--- src/rtl/keypad_pkg.sv ---
// Shared types and constants for the keypad scanner: FSM states, matrix size and
// the row-sample classifier used on every slot tick.
package keypad_pkg;

   localparam int unsigned KP_ROWS = 4;
   localparam int unsigned KP_COLS = 4;

   typedef enum logic [1:0] {
      KS_SCAN     = 2'd0,
      KS_DEBOUNCE = 2'd1,
      KS_HELD     = 2'd2,
      KS_RELEASE  = 2'd3
   } ks_state_e;

   typedef enum logic [1:0] {
      SC_NONE   = 2'd0,
      SC_SINGLE = 2'd1,
      SC_MULTI  = 2'd2
   } sample_class_e;

   typedef struct packed {
      sample_class_e cls;
      logic [1:0]    row;
   } sample_t;

   // Rows are active-low; row is only meaningful when cls is SC_SINGLE.
   function automatic sample_t classify_rows(input logic [KP_ROWS-1:0] rows_n);
      sample_t     s;
      int unsigned lows;
      s.cls = SC_NONE;
      s.row = 2'd0;
      lows  = 0;
      for (int r = 0; r < int'(KP_ROWS); r++) begin
         if (!rows_n[r]) begin
            lows++;
            s.row = 2'(r);
         end
      end
      if (lows == 1) begin
         s.cls = SC_SINGLE;
      end else if (lows > 1) begin
         s.cls = SC_MULTI;
      end
      return s;
   endfunction

endpackage

--- src/rtl/scan_tick.sv ---
// Free-running slot counter: counts 0..DIV-1 and raises tick for one cycle on the
// last count. Shared with the display multiplexer.
module scan_tick #(
   parameter int unsigned DIV = 2500
) (
   input  logic clk,
   input  logic rst_n,
   output logic tick
);

   localparam int unsigned CW = (DIV > 2) ? $clog2(DIV) : 2;

   logic [CW-1:0] cnt_q;

   assign tick = (cnt_q == CW'(DIV - 1));

   always_ff @(posedge clk or negedge rst_n) begin
      if (!rst_n) begin
         cnt_q <= '0;
      end else if (tick) begin
         cnt_q <= '0;
      end else begin
         cnt_q <= cnt_q + CW'(1);
      end
   end

endmodule

--- src/rtl/keypad_scan.sv ---
// 4x4 matrix keypad scanner with press/release debounce and a one-cycle press pulse.
// Define KEYPAD_ROW_SYNC_EN to pass row_n through a 2-flop synchronizer first.
module keypad_scan
   import keypad_pkg::*;
#(
   parameter int unsigned SCAN_DIV     = 2500,
   parameter int unsigned DEBOUNCE_CNT = 4
) (
   input  logic               clk,
   input  logic               rst_n,
   input  logic [KP_ROWS-1:0] row_n,
   output logic [KP_COLS-1:0] col_n,
   output logic [3:0]         key_code,
   output logic               key_valid,
   output logic               pressed
);

   logic               tick;
   logic [KP_ROWS-1:0] rows_s;
   sample_t            samp;
   logic               hit;

   ks_state_e          state_q, state_d;
   logic [1:0]         col_idx_q, col_idx_d;
   logic [KP_COLS-1:0] col_n_q, col_n_d;
   logic [3:0]         cand_q, cand_d;
   logic [3:0]         cnt_q, cnt_d;
   logic [3:0]         key_code_q, key_code_d;
   logic               key_valid_q, key_valid_d;
   logic               pressed_q, pressed_d;

   scan_tick #(
      .DIV (SCAN_DIV)
   ) u_scan_tick (
      .clk   (clk),
      .rst_n (rst_n),
      .tick  (tick)
   );

`ifdef KEYPAD_ROW_SYNC_EN
   logic [KP_ROWS-1:0] sync1_q, sync2_q;

   always_ff @(posedge clk or negedge rst_n) begin
      if (!rst_n) begin
         sync1_q <= '1;
         sync2_q <= '1;
      end else begin
         sync1_q <= row_n;
         sync2_q <= sync1_q;
      end
   end

   assign rows_s = sync2_q;
`else
   assign rows_s = row_n;
`endif

   assign samp = classify_rows(rows_s);
   assign hit  = (samp.cls == SC_SINGLE) && ({samp.row, col_idx_q} == cand_q);

   always_comb begin
      state_d     = state_q;
      col_idx_d   = col_idx_q;
      cand_d      = cand_q;
      cnt_d       = cnt_q;
      key_code_d  = key_code_q;
      key_valid_d = key_valid_q;
      pressed_d   = 1'b0;

      if (tick) begin
         unique case (state_q)
            KS_SCAN: begin
               if (samp.cls == SC_SINGLE) begin
                  cand_d  = {samp.row, col_idx_q};
                  cnt_d   = 4'd0;
                  state_d = KS_DEBOUNCE;
               end else begin
                  col_idx_d = col_idx_q + 2'd1;
               end
            end
            KS_DEBOUNCE: begin
               if (hit) begin
                  if (cnt_q == 4'(DEBOUNCE_CNT - 1)) begin
                     state_d     = KS_HELD;
                     cnt_d       = 4'd0;
                     key_code_d  = cand_q;
                     key_valid_d = 1'b1;
                     pressed_d   = 1'b1;
                  end else begin
                     cnt_d = cnt_q + 4'd1;
                  end
               end else begin
                  // Column stays put here; advance resumes on the next tick in SCAN.
                  cnt_d   = 4'd0;
                  state_d = KS_SCAN;
               end
            end
            KS_HELD: begin
               if (samp.cls == SC_NONE) begin
                  cnt_d   = 4'd0;
                  state_d = KS_RELEASE;
               end
            end
            KS_RELEASE: begin
               if (samp.cls == SC_NONE) begin
                  if (cnt_q == 4'(DEBOUNCE_CNT - 1)) begin
                     cnt_d       = 4'd0;
                     key_valid_d = 1'b0;
                     state_d     = KS_SCAN;
                  end else begin
                     cnt_d = cnt_q + 4'd1;
                  end
               end else begin
                  cnt_d = 4'd0;
               end
            end
         endcase
      end

      col_n_d = ~(4'b0001 << col_idx_d);
   end

   always_ff @(posedge clk or negedge rst_n) begin
      if (!rst_n) begin
         state_q     <= KS_SCAN;
         col_idx_q   <= 2'd0;
         col_n_q     <= 4'b1110;
         cand_q      <= 4'd0;
         cnt_q       <= 4'd0;
         key_code_q  <= 4'd0;
         key_valid_q <= 1'b0;
         pressed_q   <= 1'b0;
      end else begin
         state_q     <= state_d;
         col_idx_q   <= col_idx_d;
         col_n_q     <= col_n_d;
         cand_q      <= cand_d;
         cnt_q       <= cnt_d;
         key_code_q  <= key_code_d;
         key_valid_q <= key_valid_d;
         pressed_q   <= pressed_d;
      end
   end

   assign col_n     = col_n_q;
   assign key_code  = key_code_q;
   assign key_valid = key_valid_q;
   assign pressed   = pressed_q;

endmodule
--- config.mk ---
export PLATFORM = asap7
export DESIGN_NAME = keypad_scan
export DESIGN_NICKNAME = d
export VERILOG_FILES = /design/src/rtl/keypad_pkg.sv /design/src/rtl/scan_tick.sv /design/src/rtl/keypad_scan.sv
export SDC_FILE = /design/constraint.sdc
export NUM_CORES = 1
export LEC_CHECK = 0
export BUFFER_PORTS_ARGS = -buffer_cell BUFx2_ASAP7_75t_R
export CORE_MARGIN = 1.5
export CORE_UTILIZATION = 40
export CORNER = WC
export CTS_CLUSTER_SIZE = 25
export DETAILED_ROUTE_END_ITERATION = 12
export GPL_ROUTABILITY_DRIVEN = 0
export PLACE_DENSITY_LB_ADDON = 0.3
export SLEW_MARGIN = 20
export SYNTH_ARGS = -nofsm -noshare
export SYNTH_HDL_FRONTEND = slang
export SYNTH_HIERARCHICAL = 1
export SYNTH_MINIMUM_KEEP_SIZE = 0
export SYNTH_SLANG_ARGS = --single-unit
--- constraint.sdc ---
# times in ps, capacitances in fF
create_clock -name clk -period 680 [get_ports clk]
set_input_delay 68 -clock clk [delete_from_list [all_inputs] [get_ports clk]]
set_output_delay 68 -clock clk [all_outputs]
set_load 3 [all_outputs]
==> impl_metrics.py, run 1 <==
metrics = {
    "drt": {
        "wl_m3_um": 206,
        "drtIter0Drc": 47,
        "ant_nets": 0,
        "wl_m2_um": 160,
        "dr_wl_m4_um": 18,
        "drc_errors": 0,
        "vias": 1688,
        "dr.pass1.iters": 2,
        "vias_per_cell": 5.84,
        "wl_per_cell_um": 1.36,
        "wirelength_um": 394,
    },
    "clocking": {
        "cts_sinks": 34,
        "cts_buffers": 5,
        "clk_pin_slew_ps": 48,
        "cts_resized": 0,
        "cts_setup_buffers": 0,
        "h-tree-depth": 2,
        "cts_tree": "built",
        "clock-root-buffer": "BUFx2",
        "clock_latency_ps": 75,
        "ctsHoldBuffers": 0,
        "clockBufferDepth": 2,
    },
    "setup_path": {
        "arrival_ps": 600,
        "slowest_stage": "DFFASRHQNx1",
        "endpoint_kind": "flip-flop",
        "reg2reg_depth": 7,
        "cp-start-kind": "flip-flop",
        "criticalPathCategory": "reg -> reg",
        "critPathMaxFanout": 6,
        "r2r_slack_ps": 129,
        "rr_endpoint": "cnt_q[1]",
        "max_stage_delay_ps": 130,
        "path_buf_inv": 1,
        "crit_required_ps": 729,
        "rr_startpoint": "u_scan_tick/cnt_q[0]",
        "crit_family": "simple AND/OR/NAND/NOR gates",
        "path_cells": "OR5x1 -> OR3x1 -> INVx1 -> OA211x2 -> AO22x1 -> AND3x1 -> AO221x1",
    },
    "power_and_ir_drop": {
        "p_int_uw": 45.2,
        "cellPowerDensity_mw_per_mm2": 2070,
        "seqPwrFrac_pct": 51.4,
        "p_switching_uw": 19.0,
        "p_comb_share_pct": 10.3,
        "swShare_pct": 29.4,
        "leakage_nw": 314,
        "clkPwrFrac_pct": 38.3,
        "vdd_drop_max_v": 0.000752,
    },
    "timing": {
        "maxSlewHeadroom_pct": 29.7,
        "period_share_pct": 81.0,
        "hold_slack_ps": 29.0,
        "setup_viol": 0,
        "rsz0062_at_grt": "no",
        "max_freq_ghz": 1.81,
        "finalHoldViolations": 0,
        "fin_crit_ps": 551,
        "drv_slew": 0,
        "final.setup_skew_ps": 7.93,
        "worst_slew_pin_slew_ps": 225,
        "final.setup.tns_ps": 0,
    },
    "synth": {
        "synth_cell_types": 38,
        "synth.cell_area_um2": 27.0,
        "synthCells": 182,
        "yosysWarnings": 33,
        "post_synth.cell_area_avg_um2": 0.148,
        "ys_seq_elements": 34,
        "ys_seq_area_share_pct": 47.7,
    },
    "finish": {
        "area_delta_synth_final_pct": 15.6,
        "final_cell_mix": "DFFASRHQNx1 (34), TIEHIx1 (34), INVx1 (28)",
        "fin_cells": 289,
        "seqCellArea_um2": 12.9,
        "diodes": 0,
        "drive_above_1_share_pct": 26.4,
        "nets": 237,
        "multi_input_area_um2": 12.2,
        "fillCellCount": 345,
    },
    "die": {
        "die_y_um": 11.2,
        "die_area_um2": 126,
        "die_w_um": 11.2,
        "num_io_pins": 16,
        "core_area_um2": 63.8,
        "rows": 29,
        "start_util_pct": 42.3,
    },
    "worst_hold_path": {
        "hold_path_class": "in -> async",
    },
    "global_route": {
        "grt_pass1_wl_um": 694,
        "grt_overflow": 0,
        "grt_pass1_vias": 1585,
        "track_usage_pct": 4.14,
        "grt_max_degree": 35,
    },
    "outcome": {
        "status": "finished, final reports clean",
    },
    "placed_design": {
        "placed_cells": 282,
        "detailed_place_hpwl_um": 304,
        "numPortBuffers": 15,
    },
    "job": {
        "maxCapViolCount": 0,
    },
}
## worst register-to-register path, delay by kind of cell, from the launching register on
kind | cells | stage delay [ps]
simple gates | 3 | 203
flops | 1 | 130
buf+inv | 1 | 48
compound gates | 3 | 143
## area by class of cell
class | instances | share of cell area, %
clock buffer | 6 | 1.73
tie | 34 | 4.76
tap | 58 | 5.41
clock inverter | 1 | 0.233
timing repair buffer | 15 | 3.50
multi-input combinational | 113 | 39.2
inverter | 28 | 3.92
sequential | 34 | 41.3
## registers in the layout, indices dropped and copies added, names as in the netlist
signal	flops
col_n	4
col_idx_q	2
cnt_q	4
cand_q	4
pressed	1
key_code	4
u_scan_tick/cnt_q	12
state_q	2
key_valid	1
## layer usage
layer	part of all wire, %	global-route usage (%)
M7	0	0
M6	0	0
M5	2.5	1.42
M4	4.6	1.35
M3	52	8.17
M2	41	9.21
## metrics by stage
stage / setup WS [ps] / total power [mW] / util [%] / cell area [um2]
after floorplan: 172 / 0.0391 / - / 28.4
after global placement: 147 / 0.0409 / 48.0 / 30.6
after detailed placement: 138 / 0.0409 / 48.0 / 30.6
after CTS: 133 / 0.0651 / 48.9 / 31.2
after global routing: 108 / 0.0671 / 48.9 / 31.2
final: 129 / 0.0646 / 48.9 / 31.2
## cells by family after synthesis
group | share of synthesized area (%)
buffers and inverters | 6.64
AO/OA/AOI/OAI | 14.5
flip-flops | 47.7
AND/OR/NAND/NOR | 23.6
XOR/XNOR | 7.23
other | 0.324
## synth_stat cells (all sizes together)
| master | number | area share, % |
|---|---|---|
| INV | 28 | 4.5 |
| NAND3 | 1 | 0.59 |
| AND4 | 4 | 1.7 |
| AOI21 | 8 | 3.5 |
| AOI22 | 1 | 0.54 |
| BUF | 5 | 2.1 |
| OR2 | 2 | 0.76 |
| AND3 | 21 | 6.9 |
| NAND2 | 13 | 4.2 |
| OAI21 | 5 | 2.2 |
| AO22 | 1 | 0.49 |
| AO32 | 3 | 1.3 |
| OR4 | 2 | 0.81 |
| XOR2 | 6 | 3.6 |
| AO221 | 1 | 0.54 |
| OA21 | 5 | 1.9 |
| OR3 | 10 | 3.3 |
| NOR2 | 3 | 0.97 |
| NOR3 | 1 | 0.59 |
| DFFASRHQN | 34 | 48 |
| AO31 | 1 | 0.86 |
| OA211 | 3 | 1.3 |
| AO21 | 6 | 1.9 |
| XNOR2 | 6 | 3.6 |
| TIEHI | 2 | 0.32 |
| AND2 | 8 | 2.8 |
| OR5 | 2 | 0.92 |
## how the worst max path moves through the flow
stage | slack (ps) | start | cells past startpoint | to
4_1_cts | 133 | u_scan_tick/cnt_q[0] | 7 | cnt_q[1]
3_3_place_gp | 147 | u_scan_tick/cnt_q[0] | 7 | cnt_q[1]
3_5_place_dp | 138 | u_scan_tick/cnt_q[0] | 7 | cnt_q[1]
5_1_grt | 108 | u_scan_tick/cnt_q[0] | 7 | cnt_q[1]
6_report | 129 | u_scan_tick/cnt_q[0] | 7 | cnt_q[1]
2_1_floorplan | 172 | u_scan_tick/cnt_q[0] | 7 | cnt_q[1]
## power by group through the flow
stage          registers [mW]  logic [mW]  clock network [mW]
3_5_place_dp           0.0343     0.00665                   0
2_1_floorplan          0.0342     0.00493                   0
3_3_place_gp           0.0343     0.00661                   0
5_1_grt                0.0332     0.00712              0.0268
6_report               0.0332     0.00666              0.0247
4_1_cts                0.0332     0.00666              0.0253
(Power assumes the default switching activity.)
==> run 2, diff against run 1 <==
==> constraint.sdc (replaced) <==
# times in ps, capacitances in fF
create_clock -name clk -period 450 [get_ports clk]
set_input_delay 45 -clock clk [delete_from_list [all_inputs] [get_ports clk]]
set_output_delay 45 -clock clk [all_outputs]
set_load 3 [all_outputs]
==> run 2 against run 1 <==
Effect of this change: the run now ends with setup timing unresolved; via count up 8.2%; non-clock buffer count grew 28; clock skew decreased by 1.2 ps; final cell count up 9.3%; critical path depth rose by 2; sequential power up 50%; final area grew 8.3%; fmax grew 18%; critical endpoint is now cnt_q[3].
==> impl_metrics.py, run 2 (synthesis gave the netlist of run 1 again) <==
metrics = {
    "outcome": {
        "status": "finished with violations",
        "violations": "setup timing",
    },
    "finish": {
        "layout_commonest_cell": "BUFx2",
        "final_cell_mix": "BUFx2 (44), DFFASRHQNx1 (34), TIEHIx1 (34)",
        "diodes": 0,
        "area_delta_synth_final_pct": 25.3,
        "top_register": "u_scan_tick/cnt_q",
        "largest_reg_flops": 12,
        "final_util_pct": 53.0,
        "drive_above_1_share_pct": 36.4,
        "nets": 265,
    },
    "global_route": {
        "track_usage_pct": 4.27,
        "grt_pass1_vias": 1582,
        "grt_max_degree": 35,
        "grt_overflow": 0,
        "grt_pass1_wl_um": 702,
    },
    "power_and_ir_drop": {
        "p_comb_share_pct": 12.3,
        "p_switching_uw": 27.7,
        "cellPowerDensity_mw_per_mm2": 2870,
        "p_int_uw": 68.9,
        "swShare_pct": 28.5,
        "seqPwrFrac_pct": 51.4,
        "leakage_nw": 378,
        "fin_total_pwr_uw": 97.0,
        "vdd_drop_max_v": 0.000820,
        "clkPwrFrac_pct": 36.3,
    },
    "setup_path": {
        "slowest_stage": "DFFASRHQNx1",
        "endpoint_kind": "flip-flop",
        "rr_startpoint": "u_scan_tick/cnt_q[4]",
        "arrival_ps": 536,
        "crit_required_ps": 519,
        "critPathMaxFanout": 5,
        "crit_path_end": "cnt_q[3]",
        "r2r_slack_ps": -17,
        "path_cells": "NAND2x1 -> OR5x1 -> OR3x1 -> INVx2 -> OA211x2 -> AO22x2 -> OAI21x1 -> AO32x1 -> AO21x1",
        "criticalPathCategory": "reg -> reg",
        "cp-start-kind": "flip-flop",
        "max_stage_delay_ps": 100,
        "reg2reg_depth": 9,
        "crit_start": "u_scan_tick/cnt_q[4]",
        "rr_endpoint": "cnt_q[3]",
    },
    "die": {
        "start_util_pct": 42.3,
        "core_area_um2": 63.8,
        "die_area_um2": 126,
        "rows": 29,
        "die_y_um": 11.2,
        "die_w_um": 11.2,
        "num_io_pins": 16,
    },
    "clocking": {
        "clock_latency_ps": 73,
        "h-tree-depth": 2,
        "cts_buffers": 5,
        "clock-root-buffer": "BUFx2",
        "cts_sinks": 34,
        "clockBufferDepth": 2,
        "cts_tree": "built",
        "clk_pin_slew_ps": 45,
    },
    "timing": {
        "hold_slack_ps": 22.8,
        "period_share_pct": 104,
        "drv_slew": 0,
        "fin_ws_ps": -17.4,
        "final.setup_skew_ps": 6.73,
        "setup_viol": 4,
        "maxSlewHeadroom_pct": 69.0,
        "final.setup.tns_ps": -46.5,
        "worst_slew_pin_slew_ps": 99.1,
        "finalHoldViolations": 0,
        "rsz0062_at_grt": "yes",
        "fin_crit_ps": 467,
        "max_freq_ghz": 2.14,
    },
    "drt": {
        "ant_nets": 0,
        "drtIter0Drc": 45,
        "wl_per_cell_um": 1.34,
        "vias": 1827,
        "drc_errors": 0,
        "dr.pass1.iters": 2,
        "wirelength_um": 425,
        "vias_per_cell": 5.78,
    },
    "placed_design": {
        "detailed_place_hpwl_um": 320,
        "numPortBuffers": 15,
    },
    "job": {
        "maxCapViolCount": 0,
    },
    "worst_hold_path": {
        "hold_path_class": "in -> async",
    },
}
run 2: cell count changes in the layout (fill, tap and decap cells not counted), moves of 2 or more:
| cell | before | now |
|---|---|---|
| BUFx3 | 0 | 2 |
| BUFx10 | 0 | 2 |
| NAND2x2 | 0 | 2 |
| AND3x1 | 19 | 17 |
| NAND2x1 | 13 | 11 |
| BUFx2 | 20 | 44 |
run 2: per-layer routing:
layer	wire length [um]	up-vias	share of wire, %	GRT usage (%)
M1	-	723	-	-
M2	167	1013	39	9.64
M3	216	75	51	8.25
M4	33	16	7.8	1.80
M5	8	0	1.9	1.16
M6	0	0	0	0
M7	0	-	0	0
run 2: layout make-up:
type	instances	area, um2
inverters	28	1.24
clock buffers	6	0.539
repair buffers	43	3.43
flip-flops and latches	34	12.9
multi-input cells	113	12.6
tie cells	34	1.49
well taps	58	1.69
fillers	337	30.0
run 2: what timing repair did:
item | 4_1_cts | 5_1_grt
endpoints found under the hold margin | 0 | 17
resized for setup | 1 | 1
setup buffers | 2 | 2
pin swaps | 6 | 6
setup endpoints to repair | 10 | 12
hold buffers | 0 | 3
run 2: worst max-delay path, delay by kind of cell, from the launching register on:
kind / cells / cell delay (ps)
buffers and inverters: 1 / 24
AOI/OAI and AO/OA: 5 / 194
and+or+nand+nor: 3 / 144
DFF: 1 / 100
run 2: worst min-delay path by stage:
stage                    to         from  slack, ps
2_1_floorplan      col_n[1]        rst_n          2
3_3_place_gp    key_code[1]  key_code[1]         85
5_1_grt            col_n[2]        rst_n         19
3_5_place_dp    key_code[0]  key_code[0]         86
6_report           col_n[2]        rst_n         23
4_1_cts        col_idx_q[1]        rst_n         10
run 2: metrics by stage:
stage	setup slack, ps	std cells	instance area (um2)
6_report	-17.4	316	33.8
5_1_grt	-31.3	316	33.8
4_1_cts	-17.3	309	33.0
3_5_place_dp	-16.2	301	32.3
3_3_place_gp	-9.75	301	32.3
2_1_floorplan	-28.6	214	28.6
run 2: power groups by stage:
| stage | clock (mW) | sequential (mW) | combinational [mW] |
|---|---|---|---|
| global route | 0.0385 | 0.0498 | 0.0126 |
| finish | 0.0352 | 0.0499 | 0.0119 |
| global placement | 0 | 0.0515 | 0.0104 |
| floorplan | 0 | 0.0517 | 0.00744 |
| CTS | 0.0361 | 0.0499 | 0.0105 |
| detailed placement | 0 | 0.0515 | 0.0105 |
==> run 3, diff against run 2 <==
--- a/config.mk
+++ b/config.mk
@@ -12,7 +12,9 @@
 export CTS_CLUSTER_SIZE = 25
 export DETAILED_ROUTE_END_ITERATION = 12
 export GPL_ROUTABILITY_DRIVEN = 0
+export GPL_TIMING_DRIVEN = 0
 export PLACE_DENSITY_LB_ADDON = 0.3
+export SKIP_LAST_GASP = 1
 export SLEW_MARGIN = 20
 export SYNTH_ARGS = -nofsm -noshare
 export SYNTH_HDL_FRONTEND = slang
==> run 3 against run 2 <==
Effect of this change: the run still ends with setup timing unresolved; clock-buffer cell count increased by 1; die area unchanged; clock power increased by 34%; power increased by 13%; fmax decreased by 2.7%; critical path depth unchanged; flip-flop and latch count unchanged; setup slack got worse by 13 ps; clock skew increased by 2.6 ps; via count decreased by 0.60%; combinational power about the same; non-clock buffer count decreased by 6; largest cell class unchanged.
==> impl_metrics.py, run 3 (synthesis gave the netlist of run 1 again) <==
metrics = {
    "outcome": {
        "status": "finished with violations",
        "violations": "setup timing",
    },
    "die": {
        "die_w_um": 11.2,
        "start_util_pct": 42.3,
        "die_y_um": 11.2,
        "rows": 29,
        "num_io_pins": 16,
        "core_area_um2": 63.8,
        "die_area_um2": 126,
    },
    "timing": {
        "setup_viol": 16,
        "fin_ws_ps": -30.5,
        "maxSlewHeadroom_pct": 69.5,
        "fin_crit_ps": 481,
        "period_share_pct": 107,
        "final.setup.tns_ps": -229,
        "final.setup_skew_ps": 9.33,
        "drv_slew": 0,
        "max_freq_ghz": 2.08,
        "finalHoldViolations": 0,
        "worst_slew_pin_slew_ps": 97.5,
        "rsz0062_at_grt": "yes",
    },
    "clocking": {
        "cts_sinks": 34,
        "clk_pin_slew_ps": 54,
        "clockBufferDepth": 2,
        "cts_buffers": 5,
        "h-tree-depth": 2,
        "clock_latency_ps": 79,
        "cts_tree": "built",
        "clock-root-buffer": "BUFx2",
    },
    "drt": {
        "wl_per_cell_um": 1.38,
        "drc_errors": 0,
        "drtIter0Drc": 74,
        "vias_per_cell": 5.82,
        "ant_nets": 0,
        "wl_m3_um": 228,
        "wl_m2_um": 162,
        "dr_wl_m4_um": 28,
        "wirelength_um": 430,
        "dr.pass1.iters": 3,
        "vias": 1816,
    },
    "placed_design": {
        "dpl_cell_area_um2": 31.3,
        "detailed_place_hpwl_um": 307,
        "numPortBuffers": 13,
    },
    "setup_path": {
        "slowest_stage": "DFFASRHQNx1",
        "max_stage_delay_ps": 104,
        "endpoint_kind": "flip-flop",
        "path_buf_inv": 1,
        "crit_family": "compound AO/OA/AOI/OAI gates",
        "cp-start-kind": "flip-flop",
        "path_cells": "NAND2x1 -> OR5x1 -> OR3x2 -> INVx3 -> OA211x2 -> AO22x2 -> OAI21x1 -> AO32x1 -> AO21x1",
        "rr_endpoint": "cnt_q[3]",
        "crit_start": "u_scan_tick/cnt_q[3]",
        "criticalPathCategory": "reg -> reg",
        "rr_startpoint": "u_scan_tick/cnt_q[3]",
        "crit_path_end": "cnt_q[3]",
        "critPathMaxFanout": 5,
        "crit_cells": 9,
        "r2r_slack_ps": -31,
        "arrival_ps": 552,
        "reg2reg_depth": 9,
        "crit_required_ps": 522,
    },
    "power_and_ir_drop": {
        "seqPwrFrac_pct": 45.6,
        "p_int_uw": 77.1,
        "cellPowerDensity_mw_per_mm2": 3210,
        "leakage_nw": 384,
        "vdd_drop_max_v": 0.00145,
        "clkPwrFrac_pct": 43.3,
        "swShare_pct": 29.0,
        "p_switching_uw": 31.7,
        "p_comb_share_pct": 11.1,
        "fin_total_pwr_uw": 109,
    },
    "finish": {
        "final_cell_mix": "BUFx2 (34), DFFASRHQNx1 (34), TIEHIx1 (34)",
        "nets": 259,
        "diodes": 0,
        "largest_reg_flops": 12,
        "drive_above_1_share_pct": 36.6,
        "final_util_pct": 53.3,
        "top_register": "u_scan_tick/cnt_q",
        "stdcell_area_um2": 34.0,
        "area_delta_synth_final_pct": 25.9,
    },
    "global_route": {
        "track_usage_pct": 4.45,
        "grt_overflow": 0,
        "grt_pass1_wl_um": 733,
        "grt_pass1_vias": 1661,
        "grt_max_degree": 35,
    },
    "worst_hold_path": {
        "hold_path_class": "in -> async",
    },
    "job": {
        "maxCapViolCount": 0,
    },
}
-- run 3: repair_timing --
| item | 4_1_cts | 5_1_grt |
|---|---|---|
| setup buffers | 10 | 4 |
| hold buffers | 0 | 3 |
| pin swaps | 2 | 6 |
| endpoints found under the hold margin | 0 | 8 |
| setup endpoints to repair | 22 | 20 |
| resized for setup | 2 | 4 |
-- run 3: per-stage QoR --
step                      setup slack (ps)  hold WS [ps]  instances
after floorplan                      -28.6          2.16        214
after CTS                            -26.9          5.67        303
after global placement               -60.7          84.6        285
after detailed placement             -61.1          86.5        285
final                                -30.5          19.5        312
after global routing                 -47.7          15.5        312
-- run 3: final cells by class --
class                      count  area [um2]
tie                           34        1.49
multi-input combinational    113        12.8
sequential                    34        12.9
buffer                         5       0.569
clock inverter                 1      0.0875
fill                         350        29.8
tap                           58        1.69
timing repair buffer          32        2.51
inverter                      28        1.27
clock buffer                   7       0.744
-- run 3: tightest hold or removal path: stages --
cell	delay [ps]
BUFx2	19
BUFx2	23
BUFx2	26
BUFx6f	32
-- run 3: routing by layer --
layer	part of all wire [%]	vias up	track usage, %
M4	6.5	14	1.77
M5	2.1	0	1.42
M1	-	713	-
M7	0	-	0
M3	53	67	8.91
M6	0	0	0
M2	38	1022	9.59
-- run 3: power groups by stage --
stage | Sequential [mW] | Combinational, mW | Clock, mW
2_1_floorplan | 0.0517 | 0.00744 | 0
3_3_place_gp | 0.0517 | 0.0103 | 0
3_5_place_dp | 0.0517 | 0.0104 | 0
4_1_cts | 0.0498 | 0.0110 | 0.0478
5_1_grt | 0.0498 | 0.0128 | 0.0507
6_report | 0.0498 | 0.0121 | 0.0473
-- run 3: worst min path at each step --
| stage | from | to |
|---|---|---|
| 4_1_cts | rst_n | col_idx_q[0] |
| 3_5_place_dp | key_code[0] | key_code[0] |
| 5_1_grt | rst_n | u_scan_tick/cnt_q[3] |
| 2_1_floorplan | rst_n | col_n[1] |
| 6_report | rst_n | col_n[2] |
| 3_3_place_gp | key_code[0] | key_code[0] |
